File: config.mk
export PLATFORM = ihp-sg13g2
export DESIGN_NAME = instr_fetch_queue_flat
export DESIGN_NICKNAME = d
export VERILOG_FILES = /design/src/rtl/instr_fetch_queue_if.sv /design/src/rtl/instr_fetch_queue.sv /design/src/flat_wrapper.sv
export SDC_FILE = /design/constraint.sdc
export NUM_CORES = 1
export LEC_CHECK = 0
export BUFFER_PORTS_ARGS = -buffer_cell sg13g2_buf_4
export CAP_MARGIN = 25
export CORE_ASPECT_RATIO = 0.8
export CORE_MARGIN = 17
export CORE_UTILIZATION = 52
export CTS_CLUSTER_SIZE = 8
export DETAILED_ROUTE_END_ITERATION = 8
export PLACE_DENSITY = 0.79
export SYNTH_ARGS = -nofsm -noshare
export SYNTH_HDL_FRONTEND = slang
export SYNTH_SLANG_ARGS = --single-unit
File: constraint.sdc
create_clock -name clk -period 0.9 [get_ports clk]
set_input_delay 0.18 -clock clk [delete_from_list [all_inputs] [get_ports clk]]
set_output_delay 0.18 -clock clk [all_outputs]
set_load 0.005 [all_outputs]
File: src/rtl/instr_fetch_queue_if.sv
// Fetch-side and decode-side signals of the instruction fetch queue.
// The queue uses the slave modport. The fetch unit, memory and decode stage use the master modport.
interface instr_fetch_queue_if #(
   parameter int INSTR_W = 16
);
   logic [9:0]         pc_in;
   logic               pc_valid;
   logic               flush;
   logic [9:0]         imem_addr;
   logic               imem_rd;
   logic [INSTR_W-1:0] imem_rdata;
   logic               deq_ready;
   logic               out_valid;
   logic [INSTR_W-1:0] out_instr;
   logic [9:0]         out_pc;
   logic               stall;
   logic [2:0]         count;
   logic               full;
   logic               empty;

   modport slave (
      input  pc_in, pc_valid, flush, imem_rdata, deq_ready,
      output imem_addr, imem_rd, out_valid, out_instr, out_pc, stall, count, full, empty
   );

   modport master (
      output pc_in, pc_valid, flush, imem_rdata, deq_ready,
      input  imem_addr, imem_rd, out_valid, out_instr, out_pc, stall, count, full, empty
   );
endinterface

File: src/rtl/instr_fetch_queue.sv
// Four-entry instruction prefetch queue with one memory read in flight.
// Credit-based stall counts the in-flight read, so the queue never overflows.
module instr_fetch_queue #(
   parameter int INSTR_W = 16,
   parameter int DEPTH   = 4
) (
   input logic                  clk,
   input logic                  reset,
   instr_fetch_queue_if.slave   bus
);
   localparam int PTR_W = $clog2(DEPTH);

   logic [PTR_W-1:0]   wr_ptr_reg;
   logic [PTR_W-1:0]   rd_ptr_reg;
   logic [2:0]         count_reg;
   logic               inflight_reg;
   logic [9:0]         pend_pc_reg;
   logic [9:0]         mem_pc_reg    [DEPTH];
   logic [INSTR_W-1:0] mem_instr_reg [DEPTH];

   logic stall_next;
   logic do_rd;
   logic do_wr;
   logic do_deq;

   // The stall does not consider a dequeue in the same cycle, so the credit check stays conservative.
   assign stall_next = ({1'b0, count_reg} + {3'b000, inflight_reg}) >= 4'd4;
   assign do_rd      = bus.pc_valid & ~stall_next & ~bus.flush;
   assign do_wr      = inflight_reg & ~bus.flush;
   assign do_deq     = bus.deq_ready & (count_reg != 3'd0) & ~bus.flush;

   assign bus.imem_addr = bus.pc_in;
   assign bus.imem_rd   = do_rd;
   assign bus.stall     = stall_next;
   assign bus.count     = count_reg;
   assign bus.full      = (count_reg == 3'd4);
   assign bus.empty     = (count_reg == 3'd0);
   assign bus.out_valid = (count_reg != 3'd0);
   assign bus.out_pc    = mem_pc_reg[rd_ptr_reg];
   assign bus.out_instr = mem_instr_reg[rd_ptr_reg];

   always_ff @(posedge clk or negedge reset) begin
      if (!reset) begin
         wr_ptr_reg   <= '0;
         rd_ptr_reg   <= '0;
         count_reg    <= 3'd0;
         inflight_reg <= 1'b0;
         pend_pc_reg  <= 10'd0;
      end else if (bus.flush) begin
         // A redirect drops queued entries and the read data returning on this edge.
         wr_ptr_reg   <= '0;
         rd_ptr_reg   <= '0;
         count_reg    <= 3'd0;
         inflight_reg <= 1'b0;
      end else begin
         inflight_reg <= do_rd;
         if (do_rd) begin
            pend_pc_reg <= bus.pc_in;
         end
         if (do_wr) begin
            wr_ptr_reg <= wr_ptr_reg + 1'b1;
         end
         if (do_deq) begin
            rd_ptr_reg <= rd_ptr_reg + 1'b1;
         end
         case ({do_wr, do_deq})
            2'b10:   count_reg <= count_reg + 3'd1;
            2'b01:   count_reg <= count_reg - 3'd1;
            default: count_reg <= count_reg;
         endcase
      end
   end

   generate
      for (genvar gi = 0; gi < DEPTH; gi++) begin : g_entry
         always_ff @(posedge clk or negedge reset) begin
            if (!reset) begin
               mem_pc_reg[gi]    <= 10'd0;
               mem_instr_reg[gi] <= '0;
            end else if (do_wr && (wr_ptr_reg == PTR_W'(gi))) begin
               mem_pc_reg[gi]    <= pend_pc_reg;
               mem_instr_reg[gi] <= bus.imem_rdata;
            end
         end
      end
   endgenerate
endmodule

File: src/flat_wrapper.sv
// flat-port wrapper written by rule: the top's interface ports become plain ports
module instr_fetch_queue_flat 
#(
   parameter int INSTR_W = 16,
   parameter int DEPTH   = 4
)
  (clk, reset, bus_pc_in, bus_pc_valid, bus_flush, bus_imem_rdata, bus_deq_ready, bus_imem_addr, bus_imem_rd, bus_out_valid, bus_out_instr, bus_out_pc, bus_stall, bus_count, bus_full, bus_empty);
  instr_fetch_queue_if #(.INSTR_W(INSTR_W)) bus_i ();
  input logic clk;
  input logic reset;
  input wire logic [$bits(bus_i.pc_in)-1:0] bus_pc_in;
  input wire logic [$bits(bus_i.pc_valid)-1:0] bus_pc_valid;
  input wire logic [$bits(bus_i.flush)-1:0] bus_flush;
  input wire logic [$bits(bus_i.imem_rdata)-1:0] bus_imem_rdata;
  input wire logic [$bits(bus_i.deq_ready)-1:0] bus_deq_ready;
  output wire logic [$bits(bus_i.imem_addr)-1:0] bus_imem_addr;
  output wire logic [$bits(bus_i.imem_rd)-1:0] bus_imem_rd;
  output wire logic [$bits(bus_i.out_valid)-1:0] bus_out_valid;
  output wire logic [$bits(bus_i.out_instr)-1:0] bus_out_instr;
  output wire logic [$bits(bus_i.out_pc)-1:0] bus_out_pc;
  output wire logic [$bits(bus_i.stall)-1:0] bus_stall;
  output wire logic [$bits(bus_i.count)-1:0] bus_count;
  output wire logic [$bits(bus_i.full)-1:0] bus_full;
  output wire logic [$bits(bus_i.empty)-1:0] bus_empty;
  assign bus_i.pc_in = bus_pc_in;
  assign bus_i.pc_valid = bus_pc_valid;
  assign bus_i.flush = bus_flush;
  assign bus_i.imem_rdata = bus_imem_rdata;
  assign bus_i.deq_ready = bus_deq_ready;
  assign bus_imem_addr = bus_i.imem_addr;
  assign bus_imem_rd = bus_i.imem_rd;
  assign bus_out_valid = bus_i.out_valid;
  assign bus_out_instr = bus_i.out_instr;
  assign bus_out_pc = bus_i.out_pc;
  assign bus_stall = bus_i.stall;
  assign bus_count = bus_i.count;
  assign bus_full = bus_i.full;
  assign bus_empty = bus_i.empty;
  instr_fetch_queue #(.INSTR_W(INSTR_W), .DEPTH(DEPTH)) u_core (.clk(clk), .reset(reset), .bus(bus_i));
endmodule
Yosys cells after proc, flatten, opt, wreduce, memory -nomap -nowiden
Index checks and enable logic that the tools add are counted.
W data, S select, Z words.
- flip-flop bits (word level): 122
- latch bits: 0
- memory bits (writable): 0
- ROM bits: 0
- memories: 0
- $add $sub $neg: 5
- multipliers: 0
- divide/modulo/power cells: 0
- magnitude comparators: 2
- eq/ne operators: 6
- shift-type cells: 0
- multiplexer cells: 13
- bitwise logic cells: 8
- reductions and logical operators: 11
- operator list (operator ; number):
    $bmux W16 S2 ; 1
    $mux W16 ; 2
    $bmux W10 S2 ; 1
    $mux W10 ; 2
    $mux W2 ; 4
    $eq A2 B2 Y1 const B ; 3
    $pmux W3 S2 ; 1
    $reduce_bool A3 Y1 ; 2
    $and A1 B1 Y1 ; 5
    $add A2 B1 Y2 const B ; 2
    $add A3 B1 Y4 ; 1
    $eq A2 B1 Y1 const B ; 2
    $ge A4 B3 Y1 const B ; 1
    $logic_and A1 B1 Y1 ; 4
    $reduce_bool A2 Y1 ; 2
    $add A3 B1 Y3 const B ; 1
    $eq A3 B3 Y1 const B ; 1
    $ge A3 B3 Y1 const B ; 1
    $logic_not A3 Y1 ; 1
    $mux W3 ; 1
    $not A2 Y3 ; 1
    $sub A3 B1 Y3 const B ; 1
    $logic_not A2 Y1 ; 1
    $not A1 Y1 ; 2
    other kinds (2) ; 2

Longest topological paths before layout
Gate-level depths: netlist of run 1.
- depth in word-level cells: 6
- gate-level depth with buffers: 7

Worst setup path before layout of run 1
No wires, ideal clock.
- kind: register to register
- start point: register u_core.inflight_reg
- end point: register u_core.mem_pc_reg[6] (netlist name)
- setup time: 0.122 ns
- arrival time: 0.856 ns
- required time: 0.778 ns
- slack: -0.078 ns
- stages on the path, launching flop included: 7
- path buffers: 3
- clock period less this slack: 0.978 ns
- path through: dfrbpq_1 > buf_16 > nor2b_2 > and3_1 > buf_8 > buf_16 > mux2_1
- cells in the longest elaborated chain, start to end: 2
- ends and longest elaborated chain (element ; RTL line ; source):
    start: declaration ; instr_fetch_queue.sv:16 ; logic inflight_reg;
    start signal: assignment ; instr_fetch_queue.sv:56 ; inflight_reg <= do_rd;
    $and A1 B1 Y1 ; instr_fetch_queue.sv:29 ; assign do_wr = inflight_reg & ~bus.flush;
    $logic_and A1 B1 Y1 ; instr_fetch_queue.sv:80 ; end else if (do_wr && (wr_ptr_reg == PTR_W'(gi))) begin
    end signal: indexed assignment ; instr_fetch_queue.sv:81 ; mem_pc_reg[gi] <= pend_pc_reg;
    end: declaration ; instr_fetch_queue.sv:18 ; logic [9:0] mem_pc_reg [DEPTH];
Every way passes these cells.
A chain may end at the register's enable or synchronous reset.

Worst setup path after layout of run 1
- start point: register u_core.rd_ptr_reg[0]
- end point: output port bus_out_instr[9]
- cells in the longest elaborated chain, start to end: 4
- ends and longest elaborated chain (element ; RTL line ; source):
    start: declaration ; instr_fetch_queue.sv:14 ; logic [PTR_W-1:0] rd_ptr_reg;
    start signal: assignment ; instr_fetch_queue.sv:64 ; rd_ptr_reg <= rd_ptr_reg + 1'b1;
    $not A2 Y3 (implied by the code) ; instr_fetch_queue.sv:40 ; assign bus.out_instr = mem_instr_reg[rd_ptr_reg];
    $bmux W16 S2 ; instr_fetch_queue.sv:40 ;
    $mux W16 (implied by the code) (2 in series) ; instr_fetch_queue.sv:40 ;
    end: declaration ; flat_wrapper.sv:19 ; output wire logic [$bits(bus_i.out_instr)-1:0] bus_out_instr;
Every way passes these cells. The select of a mux whose other input is x is not followed.

==> impl_metrics.tcl, run 1 <==
set metrics [dict create \
    overflow 0 \
    fmax_ghz 0.757 \
    grt_pass1_vias 3920 \
    yosys_warnings 1 \
    synthCells 341 \
    tightestPinTransition_ns 0.237 \
    portBuffers 74 \
    cp-start-kind "register" \
    place_ws_ns -0.165 \
    drv_fanout 1 \
    drv_cap 0 \
    finalMaxSlewViolations 0 \
    worst_hold_path_type "input port to register" \
    vdd_drop_max_mv 16.4 \
    die_h_um 159 \
    h-tree-depth 5 \
    rsz0062_at_grt "true" \
    die_width_um 190 \
    grt_pass1_wl_mm 28.8 \
    cp.buffers_inverters 3 \
    clk_latency_ns 0.37 \
    switchingPower_mw 3.39 \
    crit_slowest_cell "mux4_1" \
    cts_root_buffer "buf_8" \
    path_clk_slew_ns 0.03 \
    stdcell_area_um2 14500 \
    crit-reg2reg-launch "u_core.inflight_reg" \
    tap_cells 0 \
    gr-usage-all-layers_pct 8.38 \
    seq_area_um2 5990 \
    fin_setup_tns_ns -36.66 \
    cp-end-kind "output pin" \
    layout-drive-gt1-share_pct 41.9 \
    hold_depth 2 \
    dieArea_um2 30300 \
    ant_nets 0 \
    slew_headroom_pct 90.5 \
    tritoncts "done" \
    dr.first_iter.drc_count 176 \
    grt_max_degree 17 \
    final_common_cell "dfrbpq_1" \
    drc 0 \
    cts_made_buffers 49 \
    placed_cell_area_um2 11700 \
    ys_types 25 \
    netSwitchingFraction_pct 17.7 \
    syn_to_final_growth_pct 42.9 \
    dr_wl_metal4_um 231 \
    crit_chain "buf_8 -> buf_16 -> mux4_1 -> buf_4" \
    clock_path_buffers 3 \
    syn_area_um2 10200 \
    yosysSeqAreaShare_pct 58.8 \
    finalCriticalPeriod_ns 1.32 \
    wl_mm 21.2 \
    cp_data_required_time_ns 0.72 \
    p_comb_share_pct 13.6 \
    power_frac_seq_pct 47.5 \
    vias 3635 \
    route.detailed.wl_per_inst_um 38.0 \
    ys.flop_type "dfrbpq_1" \
    wl_metal3_mm 8.71 \
    dp_hpwl_mm 12.4 \
    crit_start "u_core.rd_ptr_reg[0]" \
    syn_nets 372 \
    rows 32 \
    initial_core_util_pct 53.9 \
    cellLeakagePower_nw 469 \
    synth_area_per_cell_um2 29.8 \
    violations "fanout limit, setup timing" \
    power_density_nw_per_um2 1320 \
    r2r-end "u_core.mem_pc_reg[25]" \
    criticalPathCategory "register to output pin" \
    vias_per_cell 6.51 \
    wl_metal2_mm 12.3 \
    grt_antenna_before_repair 0 \
    largest_reg_flops 64 \
    crit_arrival_ns 1.14 \
    gp_congestion 0.511 \
    internal_power_mw 15.7 \
    status "complete, but fails checks" \
    n_antenna_cell 0 \
    path_delay_family "buffers and inverters" \
    coreArea_um2 18900 \
    setup_ws_ns -0.421 \
    clock-skew-final_ns 0.00687 \
    holdPathEnd "u_core.pend_pc_reg[4]" \
    slowest_delay_ns 0.27 \
    cts.sinks 122 \
    ios 75 \
    crit_fanout 8 \
    setup_violations 148 \
    report.final.hold_viol_count 0 \
    nets 585 \
    first_pass_iters 4 \
    r2r_setup_slack_ns -0.31 \
    layout_common_cells "dfrbpq_1, mux2_1, buf_4" \
    worst-path-stages 4 \
    multiInputGateArea_um2 3540 \
    fin_crit_sh_pct 147 \
    hp-start "bus_pc_in[4]" \
    nFillCells 573 \
    r2r_cells 8 \
    whs_ns 0.0179 \
    clkPwrFrac_pct 38.9 \
    ys_ff_latch 122 \
]
-- routing by layer --
layer   GRT usage (%)  part of all wire (%)  vias up
Metal3           13.0                    41       46
Metal2           21.4                    58     1787
Metal1              -                     -     1802
Metal4              0                   1.1        0
Metal5              0                     0        -
-- area by class of cell --
type	instances	area share, %
timing repair buffer	196	23.7
clock inverter	6	0.225
sequential	122	41.2
inverter	3	0.137
clock buffer	49	10.4
multi-input combinational	182	24.4
-- synthesized netlist by cell type (all sizes together) (2+ instances only) --
cell type	number	area share, %
and3	2	0.25
nor2b	4	0.39
dfrbpq	122	59
xor2	3	0.43
inv	3	0.16
xnor2	3	0.43
nor3	3	0.27
nand2	6	0.43
nor2	10	0.79
nand3	2	0.18
buf	34	6.6
a21oi	4	0.36
o21ai	2	0.18
mux4	26	9.7
mux2	114	21
-- how the worst max path moves through the flow --
stage | to | slack [ns]
finish | bus_out_instr[9] | -0.42
global route | bus_out_instr[9] | -0.48
CTS | bus_out_pc[6] | -0.38
detailed placement | u_core.mem_pc_reg[15] | -0.16
global placement | u_core.mem_pc_reg[15] | -0.16
floorplan | u_core.mem_pc_reg[16] | -0.05
-- cell families (layout without fill, tap and decap cells) --
| kind of cell | after synthesis | in the layout | share of synthesized area, % |
|---|---|---|---|
| xor+xnor | 6 | 6 | 0.857 |
| flops | 122 | 122 | 58.8 |
| mux | 140 | 140 | 30.3 |
| compound gates | 7 | 7 | 0.642 |
| simple gates | 29 | 29 | 2.61 |
| buf+inv | 37 | 254 | 6.80 |
-- through the flow --
step	power, mW	std cells	utilization, %
after floorplan	10.2	341	-
after global placement	11.3	455	61.9
after detailed placement	11.3	455	61.9
after CTS	18.8	534	73.5
after global routing	19.7	558	77.0
final	19.1	558	77.0
-- what timing repair did --
item | 4_1_cts | 5_1_grt
hold buffers | 4 | 15
pin swaps | 9 | 8
resized for setup | 46 | 48
endpoints found under the hold margin | 4 | 39
setup buffers | 21 | 12
setup endpoints to repair | 136 | 152
-- power groups by stage --
stage | registers [mW] | clock network, mW | logic, mW
after floorplan | 8.92 | 0 | 1.30
after global placement | 9.03 | 0 | 2.24
after detailed placement | 9.07 | 0 | 2.28
after CTS | 9.03 | 7.40 | 2.42
after global routing | 9.16 | 7.79 | 2.77
final | 9.08 | 7.44 | 2.60
(Power assumes the default switching activity.)
==> run 2: changes to the inputs <==
--- a/config.mk
+++ b/config.mk
@@ -5,11 +5,13 @@
 export SDC_FILE = /design/constraint.sdc
 export NUM_CORES = 1
 export LEC_CHECK = 0
+export ABC_AREA = 1
 export BUFFER_PORTS_ARGS = -buffer_cell sg13g2_buf_4
 export CAP_MARGIN = 25
 export CORE_ASPECT_RATIO = 0.8
 export CORE_MARGIN = 17
 export CORE_UTILIZATION = 52
+export CTS_BUF_LIST = sg13g2_buf_16
 export CTS_CLUSTER_SIZE = 8
 export DETAILED_ROUTE_END_ITERATION = 8
 export PLACE_DENSITY = 0.79
==> impl_metrics.tcl, run 2 <==
set metrics [dict create \
    initial_core_util_pct 53.5 \
    layout-drive-gt1-share_pct 47.5 \
    crit_start "u_core.rd_ptr_reg[0]" \
    die_width_um 189 \
    coreArea_um2 18700 \
    synth-compound-area-share_pct 18.1 \
    portBuffers 74 \
    first_pass_iters 5 \
    cts_made_buffers 49 \
    fin_setup_tns_ns -32.05 \
    rsz0062_at_grt "true" \
    dieArea_um2 29900 \
    r2r_setup_slack_ns -0.29 \
    crit_fanout 8 \
    syn_area_um2 10000 \
    worst_hold_path_type "input port to register" \
    crit_arrival_ns 1.21 \
    gr-usage-all-layers_pct 13.4 \
    crit_chain "inv_4 -> buf_16 -> buf_8 -> nand2_1 -> a22oi_1 -> buf_4" \
    route.detailed.wl_per_inst_um 46.0 \
    layout_common_cells "dfrbpq_1, o21ai_1, buf_16" \
    drv_cap 0 \
    slew_headroom_pct 90.1 \
    seq_area_um2 5990 \
    path_delay_family "buffers and inverters" \
    ios 75 \
    numPlacedInstances 743 \
    wl_mm 38.2 \
    synthTopCellsByCount "nand2_1, dfrbpq_1, o21ai_1" \
    path_clk_slew_ns 0.02 \
    setup_ws_ns -0.489 \
    cp.buffers_inverters 4 \
    h-tree-depth 5 \
    cp_data_required_time_ns 0.72 \
    clock-skew-final_ns 0.0135 \
    finalCriticalPeriod_ns 1.39 \
    crit_slowest_cell "dfrbpq_2" \
    status "complete, but fails checks" \
    violations "fanout limit, setup timing" \
    syn_nets 642 \
    fin_util_pct 92.9 \
    multiInputGateArea_um2 3980 \
    final_common_cell "dfrbpq_1" \
    vias_per_cell 7.66 \
    finalMaxSlewViolations 0 \
    yosysSeqAreaShare_pct 59.7 \
    criticalPathCategory "register to output pin" \
    grt_antenna_before_repair 0 \
    vias 6374 \
    clk_latency_ns 0.30 \
    slowest_delay_ns 0.22 \
    ys_ff_latch 122 \
    yosys.area.top_type_share_pct 59.7 \
    power_density_nw_per_um2 1440 \
    largest_reg_flops 64 \
    vdd_drop_max_mv 23.0 \
    cts_root_buffer "buf_16" \
    report.final.hold_viol_count 0 \
    cp-start-kind "register" \
    clock_path_buffers 3 \
    synth_area_leader_cell "dfrbpq_1" \
    overflow 0 \
    nets 859 \
    cp-end-kind "output pin" \
    grt_pass1_wl_mm 44.3 \
    dp_hpwl_mm 14.9 \
    rows 32 \
    ant_nets 0 \
    cellLeakagePower_nw 354 \
    drc 0 \
    fin_crit_sh_pct 154 \
    dr.first_iter.drc_count 804 \
    synth.area.mux_share_pct 0.181 \
    synth-simple-area-share_pct 15.4 \
    fmax_ghz 0.720 \
    synth_area_per_cell_um2 16.4 \
    synthXorXnorAreaFrac_pct 0.145 \
    grt_max_degree 17 \
    synth_comb_area_leader "compound AO/OA/AOI/OAI gates" \
    drv_fanout 1 \
    tap_cells 0 \
    yosysMostFrequentCell "nand2_1" \
    ys_top_cells_by_area "dfrbpq_1, nand2_1, o21ai_1" \
    yosys_warnings 1 \
    n_antenna_cell 0 \
    synthCells 611 \
    tightestPinTransition_ns 0.249 \
    ys_types 20 \
    syn_to_final_growth_pct 73.5 \
    stdcell_area_um2 17400 \
    instances_no_fill 832 \
    cts.sinks 122 \
    tritoncts "done" \
    setup_violations 152 \
    placed_cell_area_um2 12200 \
    ys.flop_type "dfrbpq_1" \
    die_h_um 158 \
    grt_pass1_vias 5718 \
    nFillCells 322 \
    hp-start "bus_pc_in[0]" \
    gp_congestion 0.530 \
    crit-reg2reg-launch "u_core.inflight_reg" \
]
## run 2: per-layer routing
layer	global-route usage, %	vias up	wire [um]
Metal1	-	2562	-
Metal2	36.6	3144	17900
Metal3	18.1	636	14200
Metal4	1.67	32	5870
Metal5	0.0116	-	246
## run 2: final timing paths
kind | end | cells past startpoint
max | bus_out_pc[4] | 6
min | u_core.pend_pc_reg[0] | 3
max reg2reg | u_core.mem_pc_reg[0] | 6
min reg2reg | u_core.mem_instr_reg[34] | 2
max in group asynchronous | u_core.mem_pc_reg[15] | 3
min in group asynchronous | u_core.mem_instr_reg[61] | 1
## run 2: where the power goes
| part | total, mW | internal, mW | switching, mW |
|---|---|---|---|
| Sequential | 9.57 | 8.87 | 0.703 |
| Combinational | 4.60 | 2.35 | 2.25 |
| Clock | 10.8 | 7.90 | 2.92 |
## run 2: repair_timing
item | CTS | global route
setup endpoints to repair | 130 | 153
setup buffers | 22 | 17
gates resized for setup | 173 | 137
hold buffers | 0 | 0
pin swaps | 29 | 43
## run 2: final cells by class
class	count	area share [%]
clock buffer	49	12.8
multi-input combinational	400	22.9
clock inverter	6	0.188
timing repair buffer	219	28.3
sequential	122	34.5
inverter	36	1.31
## run 2: cell families (layout without fill, tap and decap cells)
group | count (synthesis) | count (layout)
and+or+nand+nor | 203 | 203
buffers and inverters | 89 | 310
AOI/OAI and AO/OA | 195 | 195
muxes | 1 | 1
xor gates and xnor gates | 1 | 1
DFF | 122 | 122
## run 2: per-stage QoR
step	hold slack (ns)	worst slack, ns	total power [mW]
6_report	0.0636	-0.489	25.0
5_1_grt	0.0474	-0.493	25.5
4_1_cts	0.0529	-0.337	23.4
3_5_place_dp	0.280	-0.0842	12.2
3_3_place_gp	0.277	-0.0385	12.1
2_1_floorplan	0.239	0.0411	10.4
## run 2: worst register-to-register path, stage by stage (launching register included)
cell and delay (ns):
dfrbpq_2 0.20, nor2b_2 0.20, nand3_1 0.15, buf_4 0.13
buf_16 0.09, buf_8 0.08, o21ai_1 0.18
==> run 3: changes to the inputs <==
--- a/config.mk
+++ b/config.mk
@@ -10,11 +10,11 @@
 export CAP_MARGIN = 25
 export CORE_ASPECT_RATIO = 0.8
 export CORE_MARGIN = 17
-export CORE_UTILIZATION = 52
+export CORE_UTILIZATION = 62
 export CTS_BUF_LIST = sg13g2_buf_16
 export CTS_CLUSTER_SIZE = 8
 export DETAILED_ROUTE_END_ITERATION = 8
-export PLACE_DENSITY = 0.79
+export PLACE_DENSITY = 0.89
 export SYNTH_ARGS = -nofsm -noshare
 export SYNTH_HDL_FRONTEND = slang
 export SYNTH_SLANG_ARGS = --single-unit
==> constraint.sdc (replaced) <==
create_clock -name clk -period 1.7 [get_ports clk]
set_input_delay 0.34 -clock clk [delete_from_list [all_inputs] [get_ports clk]]
set_output_delay 0.34 -clock clk [all_outputs]
set_load 0.005 [all_outputs]
==> impl_metrics.tcl, run 3 (synthesis results as in run 2) <==
set metrics [dict create \
    instances_no_fill 774 \
    cts_hold_buf 0 \
    metal4_usage_pct 2.46 \
    gr-usage-all-layers_pct 14.1 \
    fmax_ghz 0.611 \
    n_antenna_cell 0 \
    dp_hpwl_mm 14.5 \
    portBuffers 74 \
    nets 801 \
    criticalPathCategory "register to output pin" \
    cp-end-kind "output pin" \
    h-tree-depth 5 \
    ant_nets 0 \
    grt_pass1_vias 5395 \
    largest_reg_flops 64 \
    worst_hold_path_type "input port to register" \
    drc 0 \
    slew_headroom_pct 89.3 \
    initial_core_util_pct 64.5 \
    multiInputGateArea_um2 3390 \
    top_usage_layer "Metal2" \
    use_metal3_pct 18.7 \
    first_pass_iters 5 \
    grt_pass1_wl_mm 40.6 \
    vias 5671 \
    final_common_cell "nand2_1" \
    die_width_um 176 \
    switchingPower_mw 2.47 \
    numPlacedInstances 719 \
    drv_fanout 1 \
    tritoncts "done" \
    finalMaxSlewViolations 0 \
    violations "fanout limit" \
    tightestPinTransition_ns 0.267 \
    route.detailed.wl_per_inst_um 34.6 \
    place_ws_ns 0.259 \
    clock-skew-final_ns 0.00534 \
    cp-start-kind "register" \
    syn_to_final_growth_pct 35.6 \
    gp_congestion 0.518 \
    grt_antenna_before_repair 0 \
    overflow 0 \
    cp_data_required_time_ns 1.36 \
    whs_ns 0.219 \
    cts-resized-gates 7 \
    fin_crit_sh_pct 96.3 \
    seq_area_um2 5980 \
    cts.sinks 122 \
    nFillCells 382 \
    power_density_nw_per_um2 883 \
    layout_common_cells "nand2_1, dfrbpq_1, o21ai_1" \
    ios 75 \
    finalCriticalPeriod_ns 1.64 \
    p_comb_share_pct 12.3 \
    postCtsSetupBuffers 0 \
    cellLeakagePower_nw 286 \
    clkPwrFrac_pct 46.4 \
    wl_mm 26.8 \
    internal_power_mw 9.51 \
    fin_setup_tns_ns 0 \
    die_h_um 148 \
    rows 29 \
    cts_root_buffer "buf_16" \
    cts_made_buffers 49 \
    setup_violations 0 \
    dieArea_um2 26000 \
    crit_fanout 8 \
    setup_ws_ns 0.0624 \
    drv_cap 0 \
    netSwitchingFraction_pct 20.6 \
    grt_max_degree 17 \
    report.final.hold_viol_count 0 \
    coreArea_um2 15500 \
    clock_path_buffers 3 \
    vias_per_cell 7.33 \
    crit_arrival_ns 1.30 \
    path_clk_slew_ns 0.02 \
    status "complete, but fails checks" \
    total_power_mw 12.0 \
    use_metal2_pct 37.8 \
    clk_latency_ns 0.29 \
    dr.first_iter.drc_count 775 \
    layout-drive-gt1-share_pct 19.3 \
    tap_cells 0 \
    power_frac_seq_pct 41.4 \
    vdd_drop_max_mv 16.3 \
]
==> run 3: changes by cell type in the layout (fill, tap and decap cells not counted), sizes merged <==
cell / previous run / this run
buf: 268 / 210
==> run 3: layout make-up <==
type,count,area share (%)
Inverter,36,1.50
Clock buffer,49,16.4
Timing Repair Buffer,161,12.9
Sequential cell,122,44.1
Clock inverter,6,0.241
Multi-Input combinational cell,400,25.0
==> run 3: worst max-delay path, cell delays in order (launching register included) <==
cell      delay [ns]
dfrbpq_2        0.22
inv_2           0.11
buf_2           0.14
buf_2           0.15
nand2_1         0.10
a22oi_1         0.14
buf_4           0.13
==> run 3: path summary, 6_finish.rpt <==
path | from | end | slack, ns | depth (start not counted)
hold reg to reg | u_core.mem_instr_reg[51] | u_core.mem_instr_reg[51] | 0.29 | 2
setup reg to reg | u_core.inflight_reg | u_core.mem_pc_reg[0] | 0.44 | 5
max in group asynchronous | reset | u_core.mem_instr_reg[36] | 0.81 | 3
hold / removal | bus_flush | u_core.rd_ptr_reg[0] | 0.22 | 2
min in group asynchronous | reset | u_core.bus.count[2] | 0.45 | 2
setup / recovery | u_core.rd_ptr_reg[0] | bus_out_instr[4] | 0.06 | 6
==> run 3: stage by stage <==
stage	cell area (um2)	utilization (%)
finish	13600	87.4
global route	13600	87.4
CTS	13600	87.3
detailed placement	11300	72.7
global placement	11300	72.7
floorplan	10000	-
==> run 3: layer usage <==
metal | up-vias | wire length, um
Metal5 | - | 72
Metal4 | 13 | 3550
Metal3 | 536 | 10500
Metal2 | 2663 | 12700
Metal1 | 2459 | -
==> run 3: power by group through the flow <==
stage | clock network (mW) | registers [mW] | logic [mW]
final | 5.56 | 4.96 | 1.47
after global routing | 5.70 | 4.99 | 1.60
after CTS | 5.54 | 4.94 | 1.44
after detailed placement | 0 | 4.92 | 1.32
after global placement | 0 | 4.90 | 1.26
after floorplan | 0 | 4.85 | 0.676
